`src/rtl/uart_pkg.sv`:
```
// Shared UART definitions: TX FSM state type, frame width
// and serial line levels used by the TX (and later RX) path.
package uart_pkg;

    localparam int UART_DATA_BITS = 8;

    localparam logic UART_IDLE  = 1'b1;
    localparam logic UART_START = 1'b0;

    typedef enum logic [1:0] {
        IDLE,
        START,
        DATA,
        STOP
    } uart_tx_state_t;

endpackage

```
`src/rtl/sync_fifo.sv`:
```
// Single-clock first-word-fall-through FIFO.
// Ports: clk, rst (sync, high), push/wdata, pop/rdata, full, empty, count.
module sync_fifo #(
    parameter int WIDTH = 8,
    parameter int DEPTH = 8,
    parameter int CW    = $clog2(DEPTH + 1)
) (
    input  logic             clk,
    input  logic             rst,
    input  logic             push,
    input  logic [WIDTH-1:0] wdata,
    input  logic             pop,
    output logic [WIDTH-1:0] rdata,
    output logic             full,
    output logic             empty,
    output logic [CW-1:0]    count
);

    localparam int AW = (DEPTH > 1) ? $clog2(DEPTH) : 1;

    logic [WIDTH-1:0] mem [DEPTH];
    logic [AW-1:0]    wptr;
    logic [AW-1:0]    rptr;
    logic             do_push;
    logic             do_pop;

    assign full    = (count == CW'(DEPTH));
    assign empty   = (count == '0);
    // Writes into a full FIFO are silently dropped.
    assign do_push = push && !full;
    assign do_pop  = pop && !empty;
    assign rdata   = mem[rptr];

    // DEPTH is a power of two, so pointers wrap naturally.
    always_ff @(posedge clk) begin
        if (rst) begin
            wptr  <= '0;
            rptr  <= '0;
            count <= '0;
        end else begin
            if (do_push) wptr <= wptr + AW'(1);
            if (do_pop)  rptr <= rptr + AW'(1);
            count <= count + CW'(do_push) - CW'(do_pop);
        end
    end

    always_ff @(posedge clk) begin
        if (do_push) mem[wptr] <= wdata;
    end

endmodule

```
`src/rtl/uart_tx_serializer.sv`:
```
// Buffered 8N1 UART transmitter: FIFO of bytes shifted out LSB first.
// Ports: clk, rst, tx_data/tx_valid/tx_ready, txd, busy, fifo_count.
module uart_tx_serializer
    import uart_pkg::*;
#(
    parameter int CLKS_PER_BIT = 868,
    parameter int FIFO_DEPTH   = 8,
    parameter int CNT_WIDTH    = $clog2(FIFO_DEPTH + 1)
) (
    input  logic                 clk,
    input  logic                 rst,
    input  logic [7:0]           tx_data,
    input  logic                 tx_valid,
    output logic                 tx_ready,
    output logic                 txd,
    output logic                 busy,
    output logic [CNT_WIDTH-1:0] fifo_count
);

    localparam int BW = (CLKS_PER_BIT > 1) ? $clog2(CLKS_PER_BIT) : 1;
    localparam int IW = $clog2(UART_DATA_BITS);

    uart_tx_state_t      state;
    logic [BW-1:0]       baud;
    logic [IW-1:0]       bitidx;
    logic [7:0]          shift;
    logic [7:0]          head;
    logic                full;
    logic                empty;
    logic                term;
    logic                last_bit;
    logic                pop;

    assign term     = (baud == BW'(CLKS_PER_BIT - 1));
    assign last_bit = (bitidx == IW'(UART_DATA_BITS - 1));

    // Pops happen only when a new frame is launched: from idle, or
    // straight out of a finished stop bit (no inter-frame gap).
    assign pop = !empty &&
                 ((state == IDLE) || ((state == STOP) && term));

    assign tx_ready = !full;
    assign busy     = (state != IDLE) || (fifo_count != '0);

    sync_fifo #(
        .WIDTH (8),
        .DEPTH (FIFO_DEPTH),
        .CW    (CNT_WIDTH)
    ) u_fifo (
        .clk   (clk),
        .rst   (rst),
        .push  (tx_valid),
        .wdata (tx_data),
        .pop   (pop),
        .rdata (head),
        .full  (full),
        .empty (empty),
        .count (fifo_count)
    );

    always_ff @(posedge clk) begin
        if (rst) begin
            state  <= IDLE;
            txd    <= UART_IDLE;
            baud   <= '0;
            bitidx <= '0;
            shift  <= '0;
        end else begin
            unique case (state)
                IDLE: begin
                    txd  <= UART_IDLE;
                    baud <= '0;
                    if (!empty) begin
                        shift <= head;
                        txd   <= UART_START;
                        state <= START;
                    end
                end
                START: begin
                    if (term) begin
                        baud   <= '0;
                        bitidx <= '0;
                        txd    <= shift[0];
                        state  <= DATA;
                    end else begin
                        baud <= baud + BW'(1);
                    end
                end
                DATA: begin
                    if (term) begin
                        baud <= '0;
                        if (last_bit) begin
                            txd   <= UART_IDLE;
                            state <= STOP;
                        end else begin
                            // Next bit is shift[1] before the shift lands.
                            shift  <= {1'b0, shift[7:1]};
                            txd    <= shift[1];
                            bitidx <= bitidx + IW'(1);
                        end
                    end else begin
                        baud <= baud + BW'(1);
                    end
                end
                STOP: begin
                    if (term) begin
                        baud <= '0;
                        if (!empty) begin
                            shift <= head;
                            txd   <= UART_START;
                            state <= START;
                        end else begin
                            state <= IDLE;
                        end
                    end else begin
                        baud <= baud + BW'(1);
                    end
                end
                default: begin
                    txd   <= UART_IDLE;
                    state <= IDLE;
                end
            endcase
        end
    end

endmodule

```
`config.mk`:
```
export PLATFORM = ihp-sg13g2
export DESIGN_NAME = uart_tx_serializer
export DESIGN_NICKNAME = d
export VERILOG_FILES = /design/src/rtl/uart_pkg.sv /design/src/rtl/sync_fifo.sv /design/src/rtl/uart_tx_serializer.sv
export SDC_FILE = /design/constraint.sdc
export NUM_CORES = 1
export LEC_CHECK = 0
export BUFFER_PORTS_ARGS = -buffer_cell sg13g2_buf_2
export CAP_MARGIN = 20
export CORE_ASPECT_RATIO = 1.2
export CORE_UTILIZATION = 41
export DETAILED_ROUTE_END_ITERATION = 12
export PLACE_DENSITY = 0.58
export SLEW_MARGIN = 20
export SYNTH_ARGS = -nofsm -noshare
export SYNTH_HDL_FRONTEND = slang
export SYNTH_SLANG_ARGS = --single-unit
```
`constraint.sdc`:
```
create_clock -name clk -period 1.4 [get_ports clk]
set_input_delay 0.21 -clock clk [delete_from_list [all_inputs] [get_ports clk]]
set_output_delay 0.21 -clock clk [all_outputs]
set_load 0.03 [all_outputs]
```
`ihp-sg13g2_excerpts/config.mk`:
```
# From ihp-sg13g2/config.mk (excerpt)
# A value set with ?= is a default, which the design's own settings replace.
export DONT_USE_CELLS += \
sg13g2_lgcp_1 \
sg13g2_sighold \
sg13g2_slgcp_1 \
sg13g2_dfrbp_2
export IO_PLACER_V ?= Metal2
export IO_PLACER_H ?= Metal3
export CORE_MARGIN ?= 17.5
export PLACE_DENSITY ?= 0.65
export MIN_ROUTING_LAYER    ?= Metal2
export MAX_ROUTING_LAYER    ?= Metal5
```
`ihp-sg13g2_excerpts/tech.lef`:
```
# From ihp-sg13g2/lef/sg13g2_tech.lef (excerpt)
LAYER Metal1
  TYPE ROUTING ;
  DIRECTION HORIZONTAL ;
  PITCH 0.42 ;
  WIDTH 0.16 ;
END Metal1
LAYER Metal2
  TYPE ROUTING ;
  DIRECTION VERTICAL ;
  PITCH 0.48 ;
  WIDTH 0.20 ;
END Metal2
LAYER Metal3
  TYPE ROUTING ;
  DIRECTION HORIZONTAL ;
  PITCH 0.42 ;
  WIDTH 0.20 ;
END Metal3
LAYER Metal4
  TYPE ROUTING ;
  DIRECTION VERTICAL ;
  PITCH 0.48 ;
  WIDTH 0.20 ;
END Metal4
LAYER Metal5
  TYPE ROUTING ;
  DIRECTION HORIZONTAL ;
  PITCH 0.42 ;
  WIDTH 0.20 ;
END Metal5
# From ihp-sg13g2/lef/sg13g2_stdcell.lef (excerpt)
SITE CoreSite
  CLASS CORE ;
  SIZE 0.48 BY 3.78 ;
END CoreSite
```
`ihp-sg13g2_excerpts/setRC.tcl`:
```
# From ihp-sg13g2/setRC.tcl (excerpt)
# kohm/um and pF/um, for estimates until the routed wires are extracted.
set_layer_rc -layer Metal2 -resistance 2.53519E-03 -capacitance 1.69121E-04
set_layer_rc -layer Metal3 -resistance 1.54329E-03 -capacitance 1.82832E-04
set_layer_rc -layer Metal4 -resistance 6.31424E-04 -capacitance 1.66454E-04
set_layer_rc -layer Metal5 -resistance 6.84051E-04 -capacitance 8.57431E-05
set_wire_rc -signal -resistance 2.07259E-03 -capacitance 1.73072E-04
set_wire_rc -clock -resistance 2.48603E-03 -capacitance 1.44812E-04
```
`ihp-sg13g2_excerpts/cells.lib`:
```
/* Parts of the Liberty data used for synthesis and timing (excerpt, values as in the source).
   Cells: for some kinds of gate, the type with the most total area after synthesis (run 1). Some
   cells of the worst setup path after synthesis (run 1) are included. Some of that path's arcs have
   their delay table, in full. The other tables are samples, cut to their first index points.
   Everything else is left out. */
/* ihp-sg13g2/lib/sg13g2_stdcell_typ_1p20V_25C.lib */
library (sg13g2_stdcell_typ_1p20V_25C) {
  delay_model : table_lookup;
  capacitive_load_unit (1,pf);
  leakage_power_unit : "1pW";
  time_unit : "1ns";
  voltage_unit : "1V";
  input_threshold_pct_fall : 50;
  input_threshold_pct_rise : 50;
  nom_temperature : 25;
  nom_voltage : 1.2;
  output_threshold_pct_fall : 50;
  output_threshold_pct_rise : 50;
  slew_lower_threshold_pct_fall : 20;
  slew_lower_threshold_pct_rise : 20;
  slew_upper_threshold_pct_fall : 80;
  slew_upper_threshold_pct_rise : 80;
  operating_conditions (sg13g2_stdcell_typ_1p20V_25C) {
    process : 1;
    temperature : 25;
    voltage : 1.2;
  }
  lu_table_template (TIMING_DELAY_7x7ds1) {
    variable_1 : input_net_transition;
    variable_2 : total_output_net_capacitance;
  }
  power_lut_template (passive_POWER_7x1ds1) {
    variable_1 : input_transition_time;
  }
  cell (sg13g2_and3_1) {
    area : 12.7008;
    pin (X) {
      direction : "output";
      function : "(A*B*C)";
      timing () {
        related_pin : "C";
        timing_sense : positive_unate;
        timing_type : combinational;
        cell_fall (TIMING_DELAY_7x7ds1) {
          index_1 ("0.0186, 0.0966, 0.174, 0.3294, 0.6408, 1.263, 2.5074");
          index_2 ("0.001, 0.0234, 0.039, 0.0648, 0.108, 0.18, 0.3");
          values ( \
            "0.0691248, 0.127808, 0.163167, 0.220994, 0.317289, 0.477243, 0.743771", \
            "0.107598, 0.167, 0.202496, 0.260353, 0.356611, 0.516647, 0.782975", \
            "0.133672, 0.194448, 0.230026, 0.287952, 0.384342, 0.544417, 0.810937", \
            "0.171955, 0.236009, 0.271603, 0.329525, 0.425936, 0.586035, 0.852555", \
            "0.224921, 0.29634, 0.33174, 0.389874, 0.486123, 0.646142, 0.912649", \
            "0.289271, 0.372907, 0.411, 0.468294, 0.564599, 0.724253, 0.990121", \
            "0.369636, 0.471019, 0.512221, 0.572568, 0.667637, 0.828499, 1.09372" \
          );
        }
      }
    }
    pin (A) {
      direction : "input";
      capacitance : 0.00253572;
    }
    pin (B) {
      direction : "input";
      capacitance : 0.00251441;
    }
    pin (C) {
      direction : "input";
      capacitance : 0.00252248;
    }
  }
  cell (sg13g2_buf_4) {
    area : 14.5152;
    pin (X) {
      direction : "output";
      function : "A";
      timing () {
        related_pin : "A";
        timing_sense : positive_unate;
        timing_type : combinational;
        cell_rise (TIMING_DELAY_7x7ds1) {
          index_1 ("0.0186, 0.0966, 0.174, 0.3294, 0.6408, 1.263, 2.5074");
          index_2 ("0.001, 0.0936, 0.156, 0.2592, 0.432, 0.72, 1.2");
          values ( \
            "0.0708627, 0.146472, 0.190494, 0.262318, 0.382614, 0.582578, 0.915767", \
            "0.112562, 0.189354, 0.233147, 0.305124, 0.425221, 0.625319, 0.958699", \
            "0.142069, 0.221334, 0.264958, 0.336668, 0.456993, 0.657009, 0.989728", \
            "0.186016, 0.270647, 0.313167, 0.384914, 0.504516, 0.704125, 1.03711", \
            "0.250398, 0.343617, 0.387176, 0.458528, 0.576566, 0.774763, 1.10751", \
            "0.343592, 0.452729, 0.497676, 0.567669, 0.685707, 0.882699, 1.21466", \
            "0.476174, 0.609273, 0.659483, 0.731131, 0.84833, 1.04444, 1.3752" \
          );
        }
      }
    }
    pin (A) {
      direction : "input";
      capacitance : 0.00370215;
    }
  }
  cell (sg13g2_buf_8) {
    area : 23.5872;
    cell_leakage_power : 692.69;
    pin (X) {
      direction : "output";
      function : "A";
    }
    pin (A) {
      direction : "input";
      capacitance : 0.00856578;
    }
  }
  cell (sg13g2_dfrbpq_1) {
    area : 48.9888;
    cell_leakage_power : 510.516;
    pin (Q) {
      direction : "output";
      function : "IQ";
    }
    pin (CLK) {
      direction : "input";
      capacitance : 0.00276968;
      internal_power () {
        rise_power (passive_POWER_7x1ds1) {
          index_1 ("0.0186, 0.0966");
          values ( \
            "0.0110468, 0.0106605" \
          );
        }
      }
    }
    pin (D) {
      direction : "input";
      capacitance : 0.00141962;
    }
    pin (RESET_B) {
      direction : "input";
      capacitance : 0.00508666;
    }
    ff (IQ,IQN) {
      clear : "RESET_B'";
      clocked_on : "CLK";
      next_state : "D";
    }
  }
  cell (sg13g2_mux2_1) {
    area : 18.144;
    cell_leakage_power : 246.339;
    pin (X) {
      direction : "output";
      function : "(!S*A0)+(S*A1)";
    }
    pin (A0) {
      direction : "input";
      capacitance : 0.00278055;
    }
    pin (A1) {
      direction : "input";
      capacitance : 0.00288461;
    }
    pin (S) {
      direction : "input";
      capacitance : 0.00505031;
    }
  }
  cell (sg13g2_nand2_1) {
    area : 7.2576;
    pin (Y) {
      direction : "output";
      function : "!(A*B)";
      timing () {
        related_pin : "A";
        timing_sense : negative_unate;
        timing_type : combinational;
        cell_rise (TIMING_DELAY_7x7ds1) {
          index_1 ("0.0186, 0.0966, 0.174, 0.3294, 0.6408, 1.263, 2.5074");
          index_2 ("0.001, 0.0234, 0.039, 0.0648, 0.108, 0.18, 0.3");
          values ( \
            "0.022718, 0.0868603, 0.130096, 0.20142, 0.320847, 0.520133, 0.85146", \
            "0.0437056, 0.129513, 0.174291, 0.246105, 0.365471, 0.565524, 0.89649", \
            "0.0541793, 0.163308, 0.213434, 0.287968, 0.407899, 0.606988, 0.938816", \
            "0.0673349, 0.215685, 0.278617, 0.36541, 0.493274, 0.695091, 1.0268", \
            "0.0822709, 0.29173, 0.37664, 0.49014, 0.644312, 0.865312, 1.20561", \
            "0.0964593, 0.388683, 0.511224, 0.665425, 0.871485, 1.1448, 1.53076", \
            "0.10454, 0.507495, 0.681373, 0.905076, 1.19194, 1.56387, 2.05647" \
          );
        }
      }
    }
    pin (A) {
      direction : "input";
      capacitance : 0.00288593;
    }
    pin (B) {
      direction : "input";
      capacitance : 0.00297812;
    }
  }
  cell (sg13g2_nand3_1) {
    area : 9.072;
    cell_leakage_power : 87.1848;
    pin (Y) {
      direction : "output";
      function : "!(A*B*C)";
    }
    pin (A) {
      direction : "input";
      capacitance : 0.00287977;
    }
    pin (B) {
      direction : "input";
      capacitance : 0.00300949;
    }
    pin (C) {
      direction : "input";
      capacitance : 0.00297917;
    }
  }
  cell (sg13g2_nor2_1) {
    area : 7.2576;
    cell_leakage_power : 82.9235;
    pin (Y) {
      direction : "output";
      function : "!(A+B)";
    }
    pin (A) {
      direction : "input";
      capacitance : 0.00304068;
    }
    pin (B) {
      direction : "input";
      capacitance : 0.00291906;
    }
  }
}
```
# == Word-level counts from Yosys, hierarchy flattened ==
# Memory sizes are Yosys's and may differ from the RTL's. A register that Yosys moved wholly into a read port is not among the register bits.
# Index checks and enable logic that the tools add are counted.
# totals
register_bits,34
ram_bits,64
input_bits,11
output_inout_bits,7
elab_cells,76
memories,1
# op_classes
add_sub_neg,6
eq_ne,13
mux,29
reduce_logical,19
# memory_table
memory,depth,width,rd,rd_clocked_by_memory_dff,wr,line,text
u_fifo.mem,8,8,1,1,1,sync_fifo.sv:21,logic [WIDTH-1:0] mem [DEPTH];
# op_table
cell,n
8-bit 2-to-1 mux,4
8-bit one-hot mux with 3 select lines,1
10-bit one-hot mux with 2 select lines,1
3-bit 2-to-1 mux,5
"2-bit inequality test, second input constant",7
4-bit AND reduction,3
"10-bit by 1-bit adder with 10-bit output, second input constant",1
"10-bit == test, second input constant",1
10-bit 2-to-1 mux,1
2-bit 2-to-1 mux,5
"3-bit by 1-bit adder with 3-bit output, second input constant",3
1-bit 2-to-1 mux,9
2-bit one-hot mux with 4 select lines,1
3-bit one-hot mux with 2 select lines,1
5-bit AND reduction,1
4-bit by 1-bit adder with 4-bit output,1
"2-bit == test, second input constant",2
"4-bit == test, second input constant",1
1-bit logical AND,4
4-bit zero test,1
1-bit one-hot mux with 4 select lines,1
2-bit nonzero test,2
4-bit nonzero test,1
4-bit by 1-bit subtractor with 4-bit output,1
7 further kinds,9

# == Depth between registers and ports, before layout ==
# Gate-level depths: netlist (run 1).
# depth
depth_word,7
ltp_mapped,9
ltp_nobuf,5

# == Cells and area by module ==
# Synthesis (run 1) repeated with hierarchy kept, for this count alone.
# unflattened
cells_unflattened,389
hier_area_um2,8905.0
# by_module_without_submodules
mod,n_inst,cells_per_inst,area_each_um2,seq_area_each_um2
sync_fifo,1,246,6559.1,3772.1
uart_tx_serializer,1,143,2346.0,1175.7

# == Worst setup path before layout (run 1) ==
# Ideal clock, no wire load.
# synth_timing
path_kind,flip-flop to flip-flop
start,reg u_fifo.count[1]
end,mem u_fifo.mem[1][0]
setup_time_ps,122
arrival_time_ps,1304
t_required_ps,1278
slack_ps,-26
stages_incl_launch_ff,9
n_path_buf,3
synth_period_minus_slack_ps,1426
cell_sequence,dfrbpq_1 buf_8 nor3_1 nand2_1 and3_1 buf_4 nand2_1 buf_4 mux2_1
# synth_between
elab_chain_len,5
# synth_rtl
item,line,text
"start, declared",sync_fifo.sv:16,output logic [CW-1:0] count
"start signal, assigned",sync_fifo.sv:43,count <= count + CW'(do_push) - CW'(do_pop);
4-bit == test,sync_fifo.sv:27,assign full = (count == CW'(DEPTH));
1-bit zero test,--,
via tx_ready,uart_tx_serializer.sv:14,"output logic tx_ready,"
1-bit logical AND,sync_fifo.sv:30,assign do_push = push && !full;
1-bit 2-to-1 mux,sync_fifo.sv:48,if (do_push) mem[wptr] <= wdata;
1-bit 2-to-1 mux (not written as such),sync_fifo.sv:48,
"end, declared",sync_fifo.sv:21,
# The timed path passes the listed nets, and every way through them passes these cells.

# == The excerpt's cells in the synthesized netlist (run 1) ==
# synth_cells_by_type
lib_cell,n,total_area_um2
dfrbpq_1,101,4947.9
mux2_1,97,1760.0
buf_8,10,235.9
nor2_1,26,188.7
buf_4,9,130.6
nand3_1,14,127.0
nand2_1,14,101.6
and3_1,5,63.5
other types (29),151,1805.3
all cells,427,9360.4

# == Slew, load and delay along the worst setup path after synthesis (run 1) ==
# Ideal clock, no wire load.
# synth_launch
path_kind,flip-flop to flip-flop
launch_clock_arrival_ns,0.0000
# synth_arcs
lib_cell,pins,edge_in_out,input_transition_ns,fanout,output_load_pF,cell_delay_ns
dfrbpq_1,CLK->Q,rise->fall,0.0000,2,0.0384,0.2334
buf_8,A->X,fall->fall,0.1233,8,0.0222,0.1164
nor3_1,A->Y,fall->rise,0.0278,3,0.0122,0.1794
nand2_1,B->Y,rise->fall,0.1972,2,0.0325,0.2441
and3_1,C->X,fall->fall,0.2045,1,0.0036,0.1482
buf_4,A->X,fall->fall,0.0292,6,0.0192,0.0802
nand2_1,A->Y,fall->rise,0.0300,1,0.0039,0.0344
buf_4,A->X,rise->rise,0.0331,8,0.0408,0.1112
mux2_1,S->X,rise->fall,0.0573,1,0.0014,0.1564
# synth_path_end
arrival_time_ns,1.3037
t_required_ns,1.2780
slack_ns,-0.0257

==> results of run 1 <==
## cell usage in the layout, fill, tap and decap left out, types with 2 or more instances in the layout
| master | synthesis | final |
|---|---|---|
| nand4_1 | 5 | 5 |
| or2_1 | 3 | 3 |
| nor3_2 | 1 | 2 |
| a21oi_1 | 9 | 9 |
| nor3_1 | 19 | 18 |
| buf_16 | 0 | 16 |
| buf_4 | 9 | 3 |
| nand3b_1 | 2 | 2 |
| a21oi_2 | 2 | 2 |
| inv_1 | 7 | 18 |
| a221oi_1 | 7 | 7 |
| a22oi_1 | 2 | 2 |
| a21o_1 | 3 | 2 |
| nor2b_1 | 9 | 8 |
| buf_8 | 10 | 5 |
| mux4_1 | 10 | 10 |
| or3_1 | 2 | 2 |
| xor2_1 | 5 | 5 |
| buf_2 | 8 | 25 |
| xnor2_1 | 8 | 8 |
| o21ai_1 | 7 | 7 |
| nand2_1 | 14 | 13 |
| nand2_2 | 1 | 2 |
| buf_1 | 16 | 25 |
| nor4_2 | 1 | 2 |
| nand2b_1 | 6 | 6 |
| dfrbpq_1 | 101 | 101 |
| nand3_1 | 14 | 14 |
| and3_1 | 5 | 5 |
| and2_1 | 11 | 11 |
| mux2_1 | 97 | 97 |
| nor2_1 | 26 | 26 |
| tiehi | 1 | 101 |
## how the worst min path moves through the flow
stage / slack (ps) / startpoint / endpoint
finish: 160 / tx_data[6] / u_fifo.mem[7][6]$_DFFE_PP_
global route: 120 / tx_data[6] / u_fifo.mem[7][6]$_DFFE_PP_
CTS: 140 / tx_data[6] / u_fifo.mem[7][6]$_DFFE_PP_
detailed placement: 310 / u_fifo.mem[2][7]$_DFFE_PP_ / u_fifo.mem[2][7]$_DFFE_PP_
global placement: 310 / u_fifo.mem[0][1]$_DFFE_PP_ / u_fifo.mem[0][1]$_DFFE_PP_
floorplan: 280 / shift[7]$_SDFFE_PP0P_ / shift[7]$_SDFFE_PP0P_
## stage by stage
step	hold slack [ps]	TNS (ps)	cells	utilization, %	total power, W
5_1_grt	119.0	0	569	48.91	0.009398
3_3_place_gp	308.3	0	540	45.09	0.006422
6_report	156.2	0	569	48.91	0.009021
3_5_place_dp	310.4	-203.5	540	45.09	0.006441
4_1_cts	144.9	0	568	48.73	0.009074
2_1_floorplan	278.1	0	527	-	0.006162
## repair_timing
action,4_1_cts,5_1_grt
pin swaps,0,1
setup buffers,0,1
setup endpoints to repair,8,28
resized for setup,1,5
## final cells by class
cell class                 instances  area (µm²)  share of cell area [%]
clock inverter                    11       59.88                  0.5486
tie                              101       733.0                   6.717
multi-input combinational        275        3839                   35.18
clock buffer                      17       749.3                   6.866
inverter                           7       38.10                  0.3491
timing repair buffer              57       546.1                   5.004
sequential                       101        4948                   45.34
## power groups by stage
stage	clock (W)	combinational, W	sequential [W]
4_1_cts	0.00265	0.00164	0.00478
3_5_place_dp	0	0.00163	0.00481
6_report	0.00259	0.00165	0.00478
5_1_grt	0.00275	0.00182	0.00482
2_1_floorplan	0	0.00137	0.00479
3_3_place_gp	0	0.00162	0.00480
## cell usage after synthesis, types with 3 or more instances
master,instances,area share (%)
buf_8,10,2.5
nand3_1,14,1.4
and2_1,11,1.1
or2_1,3,0.29
mux2_1,97,19
mux4_1,10,4.1
a21o_1,3,0.41
inv_1,7,0.41
xor2_1,5,0.78
nand2b_1,6,0.58
xnor2_1,8,1.2
and3_1,5,0.68
buf_2,8,0.78
dfrbpq_1,101,53
a221oi_1,7,1.1
nand2_1,14,1.1
a21oi_1,9,0.87
buf_1,16,1.2
nand4_1,5,0.58
nor2b_1,9,0.87
nor2_1,26,2.0
o21ai_1,7,0.68
buf_4,9,1.4
nor3_1,19,1.8
## layer usage
layer | up-vias | share of wire (%) | routed length [µm]
Metal5 | - | 0 | 0
Metal1 | 1769 | - | -
Metal2 | 1457 | 56 | 7896
Metal4 | 0 | 1.7 | 242
Metal3 | 41 | 42 | 6003
## state kept, by name, indices dropped and copies added, names as in the netlist, named ones only
name	count
baud	10
txd	1
bitidx	3
u_fifo.wptr	3
shift	8
state	2
u_fifo.mem	64
u_fifo.rptr	3
u_fifo.count	4
## logic make-up after synthesis
kind of cell           Yosys count
flip-flops                     101
other                            1
AO/OA/AOI/OAI                   30
AND/OR/NAND/NOR                125
multiplexers                   107
XOR/XNOR                        13
buffers and inverters           50
==> flow_summary.yaml, run 1 <==
floorplanning:
  tap_cells: 0
  rows: 43
  initial_utilization_pct: 41.95
  die_x_um: 172.9
  die_h_um: 200.5
  core-area_mm2: 0.02231
  ios: 18
  die_area_mm2: 0.03468
finish:
  n_antenna_cell: 0
  fillers: 1246
  drive_above_1_share_pct: 10.90
  fin_nets: 571
  area.growth.synth_to_final_pct: 16.59
  fin_area_mm2: 0.01091
global_route:
  use_metal2_pct: 15.37
  use_metal3_pct: 8.712
  gr-total-overflow: 0
  metal4_usage_pct: 0.1337
  grt_max_degree: 17
  grt_antenna_before_repair: 0
  top_usage_layer: "Metal2"
  grt_util_all_layers_pct: 5.828
  grt_pass1_vias: 3443
  grt_first_pass_wirelength_mm: 22.63
placed_design:
  placed_area_mm2: 0.01006
  post-dp-hpwl_mm: 10.20
  io_buffers: 17
  gp_congestion: 0.4603
  place_ws_ps: -28.06
sta:
  min_period_ps: 1270
  max_freq_mhz: 787.3
  skew_ps: 8.449
  setup_viol: 0
  drv_fanout: 1
  hold_viol_final: 0
  drv_slew: 0
  slew_headroom_pct: 87.20
  worst_slack_ps: 129.8
  worst_pin_slew_ps: 320.9
  rsz0062_at_grt: "false"
  finalCritPeriodShare_pct: 90.73
synth:
  synth_comb_area_leader: "multiplexers"
  ys_seq_area_share_pct: 52.86
  ys.flop_type: "dfrbpq_1"
  synth_cell_types: 37
  syn_inst: 427
  synth_area_mm2: 0.009360
  synth_simple_gate_area_share_pct: 12.25
  synthMuxAreaShare_pct: 22.87
  synth-xor-area-share_pct: 2.016
  postSynthAreaPerCell_um2: 21.92
  synth_seq_cells: 101
  synth-compound-area-share_pct: 3.585
  yosys_warnings: 1
drt:
  wire_per_inst_um: 24.85
  routed_wl_mm: 14.14
  avgViaCountPerCell: 5.742
  num_vias: 3267
  drt-initial-drc-count: 157
  antenna_left: 0
  dr.pass1.iters: 4
  post-route-drc-count: 0
run_status:
  failed_checks: "max-fanout violations"
  status: "finished, violations left"
power_and_ir_drop:
  power_density_mw_per_mm2: 826.6
  power_frac_comb_pct: 18.2
  sequentialPowerShare_pct: 53.0
  p_switching_w: 0.001826
  swShare_pct: 20.25
  vdd_drop_max_mv: 8.203
  p_leak_nw: 780.8
  p_clk_share_pct: 28.7
  intPower_w: 0.007194
worst_setup_path:
  end_kind: "flop"
  path_depth: 6
  startpoint_type: "flop"
  cp-endpoint: "shift[4]$_SDFFE_PP0P_"
  worstPathRequired_ps: 1570
  rrSetupSlack_ps: 130
  ff2ff_path_depth: 6
  crit_family: "multiplexers"
  slowest_stage: "dfrbpq_1"
  max_stage_delay_ps: 270
  cp.arrival_ps: 1440
  crit_type: "reg -> reg"
  rr_endpoint: "shift[4]$_SDFFE_PP0P_"
  crit_chain: "buf_2 -> mux2_1 -> mux4_1 -> and2_1 -> a221oi_1 -> nor3_1"
  worst-path-buf-inv: 1
  cp_max_fo: 8
job:
  cap_viol_max_count: 0
clock_network:
  ctsHoldBuffers: 0
  clk_latency_ps: 300
  cts_sinks: 101
  cts_made_buffers: 17
  cts_tree: "done"
  h-tree-depth: 4
  clk_path_buf_depth: 2
  cts_root_buf: "buf_8"
  path_clk_slew_ps: 30
hold_path:
  hold_depth: 2
  hold_path_class: "in -> reg"
Power figures use the tool's default switching activity.
==> inputs of run 2 (changes only) <==
==> constraint.sdc (replaced) <==
create_clock -name clk -period 1.4 [get_ports clk]
set_input_delay 0.21 -clock clk [delete_from_list [all_inputs] [get_ports clk]]
set_output_delay 0.21 -clock clk [all_outputs]
set_load 0.02 [all_outputs]
==> flow_summary.yaml, run 2 (synthesized netlist as in run 1, its figures left out) <==
worst_setup_path:
  worstPathRequired_ps: 1190
  crit_type: "reg -> out"
  cp_max_fo: 7
  startpoint_type: "flop"
  cp.arrival_ps: 1090
  end_kind: "primary output"
finish:
  area.growth.synth_to_final_pct: 16.71
  largest_reg_flops: 64
  reg_top3: "u_fifo.mem x64, baud x10, shift x8"
  fin_nets: 569
  n_antenna_cell: 0
  drive_above_1_share_pct: 11.46
  layout_common_cells: "dfrbpq_1 (101), tiehi (101), mux2_1 (97), buf_2 (27), nor2_1 (26)"
  regMostFlops: "u_fifo.mem"
placed_design:
  io_buffers: 17
  place_ws_ps: -13.45
  post-dp-hpwl_mm: 10.14
  gp_congestion: 0.4606
power_and_ir_drop:
  p_leak_nw: 773.5
  sequentialPowerShare_pct: 53.1
  swShare_pct: 19.90
  power_density_mw_per_mm2: 822.3
  total_power_w: 0.008984
  intPower_w: 0.007195
  power_frac_comb_pct: 18.0
  vdd_drop_max_mv: 7.533
  p_clk_share_pct: 28.8
  p_switching_w: 0.001787
drt:
  antenna_left: 0
  wire_per_inst_um: 24.64
  avgViaCountPerCell: 5.720
  dr.pass1.iters: 4
  drt-initial-drc-count: 117
  routed_wl_mm: 13.97
  num_vias: 3243
  post-route-drc-count: 0
run_status:
  failed_checks: "max-fanout violations"
  status: "finished, violations left"
sta:
  setup_viol: 0
  max_freq_mhz: 766.9
  drv_fanout: 1
  worst_slack_ps: 95.99
  skew_ps: 6.218
  slew_headroom_pct: 87.83
  min_period_ps: 1304
  drv_slew: 0
  hold_ws_ps: 156.1
  worst_pin_slew_ps: 305.1
  rsz0062_at_grt: "true"
  hold_viol_final: 0
  finalCritPeriodShare_pct: 93.14
clock_network:
  cts_sinks: 101
  cts_tree: "done"
  ctsHoldBuffers: 0
  cts_made_buffers: 17
  clk_path_buf_depth: 2
  clk_latency_ps: 300
  path_clk_slew_ps: 30
  h-tree-depth: 4
  cts_root_buf: "buf_8"
global_route:
  grt_util_all_layers_pct: 5.851
  grt_first_pass_wirelength_mm: 22.81
  grt_antenna_before_repair: 0
  grt_pass1_vias: 3495
  gr-total-overflow: 0
  grt_max_degree: 17
floorplanning:
  die_x_um: 172.9
  rows: 43
  die_area_mm2: 0.03468
  tap_cells: 0
  initial_utilization_pct: 41.95
  ios: 18
  die_h_um: 200.5
  core-area_mm2: 0.02231
job:
  cap_viol_max_count: 0
hold_path:
  hold_path_class: "in -> reg"
[run 2: through the flow]
step | std cells | TNS (ps) | util (%) | area, µm²
after floorplan | 527 | 0 | - | 10090
after global placement | 539 | -22.58 | 45.21 | 10090
after detailed placement | 539 | -62.79 | 45.21 | 10090
after CTS | 567 | 0 | 48.89 | 10910
after global routing | 567 | -1.620 | 48.96 | 10920
final | 567 | 0 | 48.96 | 10920
[run 2: area by class of cell]
type | instances | area [µm²]
flip-flops and latches | 101 | 4948
fillers | 1266 | 11390
multi-input cells | 275 | 3828
clock buffers | 17 | 749.3
clock inverters | 11 | 59.88
inverters | 7 | 38.10
tie cells | 101 | 733.0
repair buffers | 55 | 567.9
[run 2: power by group through the flow]
stage / combinational (W) / sequential [W] / clock, W
floorplan: 0.00136 / 0.00477 / 0
global placement: 0.00160 / 0.00480 / 0
detailed placement: 0.00161 / 0.00481 / 0
CTS: 0.00163 / 0.00478 / 0.00264
global route: 0.00179 / 0.00482 / 0.00274
finish: 0.00162 / 0.00477 / 0.00259
[run 2: final timing paths]
check / start / to / slack [ps] / cells past startpoint
worst max-delay path: u_fifo.count[0]$_SDFF_PP0_ / busy / 100 / 5
worst max register to register: baud[7]$_SDFF_PP0_ / state[0]$_SDFFE_PP0P_ / 100 / 7
worst min-delay path: tx_data[5] / u_fifo.mem[0][5]$_DFFE_PP_ / 160 / 2
worst min register to register: u_fifo.mem[0][4]$_DFFE_PP_ / u_fifo.mem[0][4]$_DFFE_PP_ / 310 / 1
[run 2: routing by layer]
layer	wire [µm]	global-route usage [%]	share of wire (%)	up-vias
Metal1	-	-	-	1765
Metal2	7767	15.24	56	1450
Metal3	6071	8.928	43	28
Metal4	133	0.08019	0.95	0
Metal5	0	0	0	-
[run 2: what timing repair did]
action | in CTS | in global routing
setup buffers | 0 | 1
setup endpoints to repair | 2 | 26
resized for setup | 1 | 5
pin swaps | 0 | 5
[run 2: critical path, cell delays in order (launching register included)]
cell      delay, ps
dfrbpq_1        180
buf_1           140
nor4_2          180
buf_1           130
nand2_1          50
buf_2           100
==> inputs of run 3 (changes only) <==
Settings changed: GPL_TIMING_DRIVEN set to 0.
Clock period 1.4 ns to 1.5 ns, I/O delays scaled along.
==> flow_summary.yaml, run 3 (synthesized netlist as in run 1, its figures left out) <==
sta:
  finalCritPeriodShare_pct: 95.14
  worst_pin_slew_ps: 348.3
  skew_ps: 2.685
  max_freq_mhz: 700.7
  setup_viol: 0
  drv_fanout: 1
  slew_headroom_pct: 86.11
  drv_slew: 0
  hold_viol_final: 0
  min_period_ps: 1427
worst_setup_path:
  crit_type: "reg -> reg"
  worstPathRequired_ps: 1680
  r2r_start: "u_fifo.count[1]$_SDFF_PP0_"
  cp.arrival_ps: 1610
  end_kind: "flop"
  rrSetupSlack_ps: 70
  cp_max_fo: 8
  ff2ff_path_depth: 10
  rr_endpoint: "u_fifo.count[1]$_SDFF_PP0_"
  startpoint_type: "flop"
global_route:
  grt_pass1_vias: 3608
  grt_max_degree: 17
  grt_util_all_layers_pct: 6.113
  gr-total-overflow: 0
  grt_first_pass_wirelength_mm: 23.57
  grt_antenna_before_repair: 0
clock_network:
  h-tree-depth: 4
  cts_root_buf: "buf_8"
  clk_path_buf_depth: 2
  cts_tree: "done"
  cts_sinks: 101
  clk_latency_ps: 290
  cts_made_buffers: 17
  path_clk_slew_ps: 30
power_and_ir_drop:
  power_density_mw_per_mm2: 761.7
  vdd_drop_max_mv: 14.69
  p_leak_nw: 762.5
  total_power_w: 0.008534
floorplanning:
  die_area_mm2: 0.03468
  ios: 18
  rows: 43
  tap_cells: 0
  initial_utilization_pct: 41.95
  die_h_um: 200.5
  die_x_um: 172.9
  core-area_mm2: 0.02231
finish:
  final_core_util_pct: 50.21
  n_antenna_cell: 0
  regMostFlops: "u_fifo.mem"
  fin_nets: 583
  reg_top3: "u_fifo.mem x64, baud x10, shift x8"
  layout_common_cells: "dfrbpq_1 (101), tiehi (101), mux2_1 (97), buf_1 (27), nor2_1 (26)"
  largest_reg_flops: 64
  drive_above_1_share_pct: 12.22
  area.growth.synth_to_final_pct: 19.69
run_status:
  status: "finished, violations left"
  failed_checks: "max-fanout violations"
drt:
  drt-initial-drc-count: 115
  antenna_left: 0
  routed_wl_mm: 15.03
  dr.pass1.iters: 4
  drt-metal2-wl_mm: 8.388
  wire_per_inst_um: 25.86
  wl_metal4_um: 277
  top_layer: "Metal4"
  num_vias: 3321
  post-route-drc-count: 0
  wl_metal3_mm: 6.360
  avgViaCountPerCell: 5.716
placed_design:
  post-dp-hpwl_mm: 10.64
  io_buffers: 8
  gp_congestion: 0.4609
hold_path:
  worstHoldStart: "tx_data[4]"
  hold_path_class: "in -> reg"
  whs_endpoint: "u_fifo.mem[7][4]$_DFFE_PP_"
  hold_depth: 2
job:
  cap_viol_max_count: 0
-- run 3: cell count changes in the layout (fill, tap and decap cells not counted), moves of 7 or more --
| cell | before | now |
|---|---|---|
| buf_1 | 19 | 27 |
| buf_2 | 27 | 17 |
| buf_4 | 3 | 12 |
| buf_8 | 7 | 14 |
-- run 3: final cells by class --
cell class	count	area, µm²
sequential	101	4948
clock buffer	17	749.3
buffer	43	560.7
multi-input combinational	275	3845
tie	101	733.0
timing repair buffer	26	270.3
clock inverter	11	59.88
inverter	7	38.10
fill	1253	11110
-- run 3: worst max path at each step --
stage	slack [ps]	startpoint	cells past startpoint	to
after global routing	-3	u_fifo.count[1]$_SDFF_PP0_	10	u_fifo.count[1]$_SDFF_PP0_
after CTS	10	u_fifo.count[1]$_SDFF_PP0_	10	u_fifo.count[1]$_SDFF_PP0_
final	70	u_fifo.count[1]$_SDFF_PP0_	10	u_fifo.count[1]$_SDFF_PP0_
after global placement	70	u_fifo.count[1]$_SDFF_PP0_	7	u_fifo.count[1]$_SDFF_PP0_
after floorplan	170	u_fifo.count[1]$_SDFF_PP0_	8	u_fifo.mem[1][0]$_DFFE_PP_
after detailed placement	-380	flop	9	shift[5]$_SDFFE_PP0P_
-- run 3: per-layer routing --
metal	vias up	global-route usage, %
Metal1	1789	-
Metal2	1498	15.90
Metal3	34	9.145
Metal4	0	0.3475
Metal5	-	0
-- run 3: repair_timing --
action / 4_1_cts / 5_1_grt
endpoints found under the setup margin: 21 / 26
endpoints found under the hold margin: 0 / 0
resized for setup: 11 / 8
hold buffers: 0 / 0
setup buffers: 1 / 1
pin swaps: 1 / 2
-- run 3: through the flow --
step / instances / hold slack, ps / TNS [ps] / cell area, µm² / setup WS [ps]
floorplan: 527 / 278.1 / 0 / 10090 / 168.7
global placement: 535 / 294.7 / 0 / 10160 / 73.35
detailed placement: 551 / 304.3 / -3509 / 10270 / -380.2
CTS: 580 / 204.7 / 0 / 11140 / 14.40
global route: 581 / 210.0 / -3.437 / 11200 / -3.437
finish: 581 / 217.1 / 0 / 11200 / 72.89
-- run 3: report_power, final --
| group | total (W) | internal (W) | switching, W |
|---|---|---|---|
| logic | 0.00167 | 0.000929 | 0.000737 |
| registers | 0.00445 | 0.00429 | 0.000162 |
| clock network | 0.00242 | 0.00162 | 0.000801 |
-- run 3: critical path: stages (launching register included) --
cell and delay (ps):
dfrbpq_1 190, buf_8 90, or4_1 210, buf_4 90, and2_1 70, buf_4 70, buf_4 90, a21o_1 110
buf_4 100, a22oi_1 90, mux2_1 180
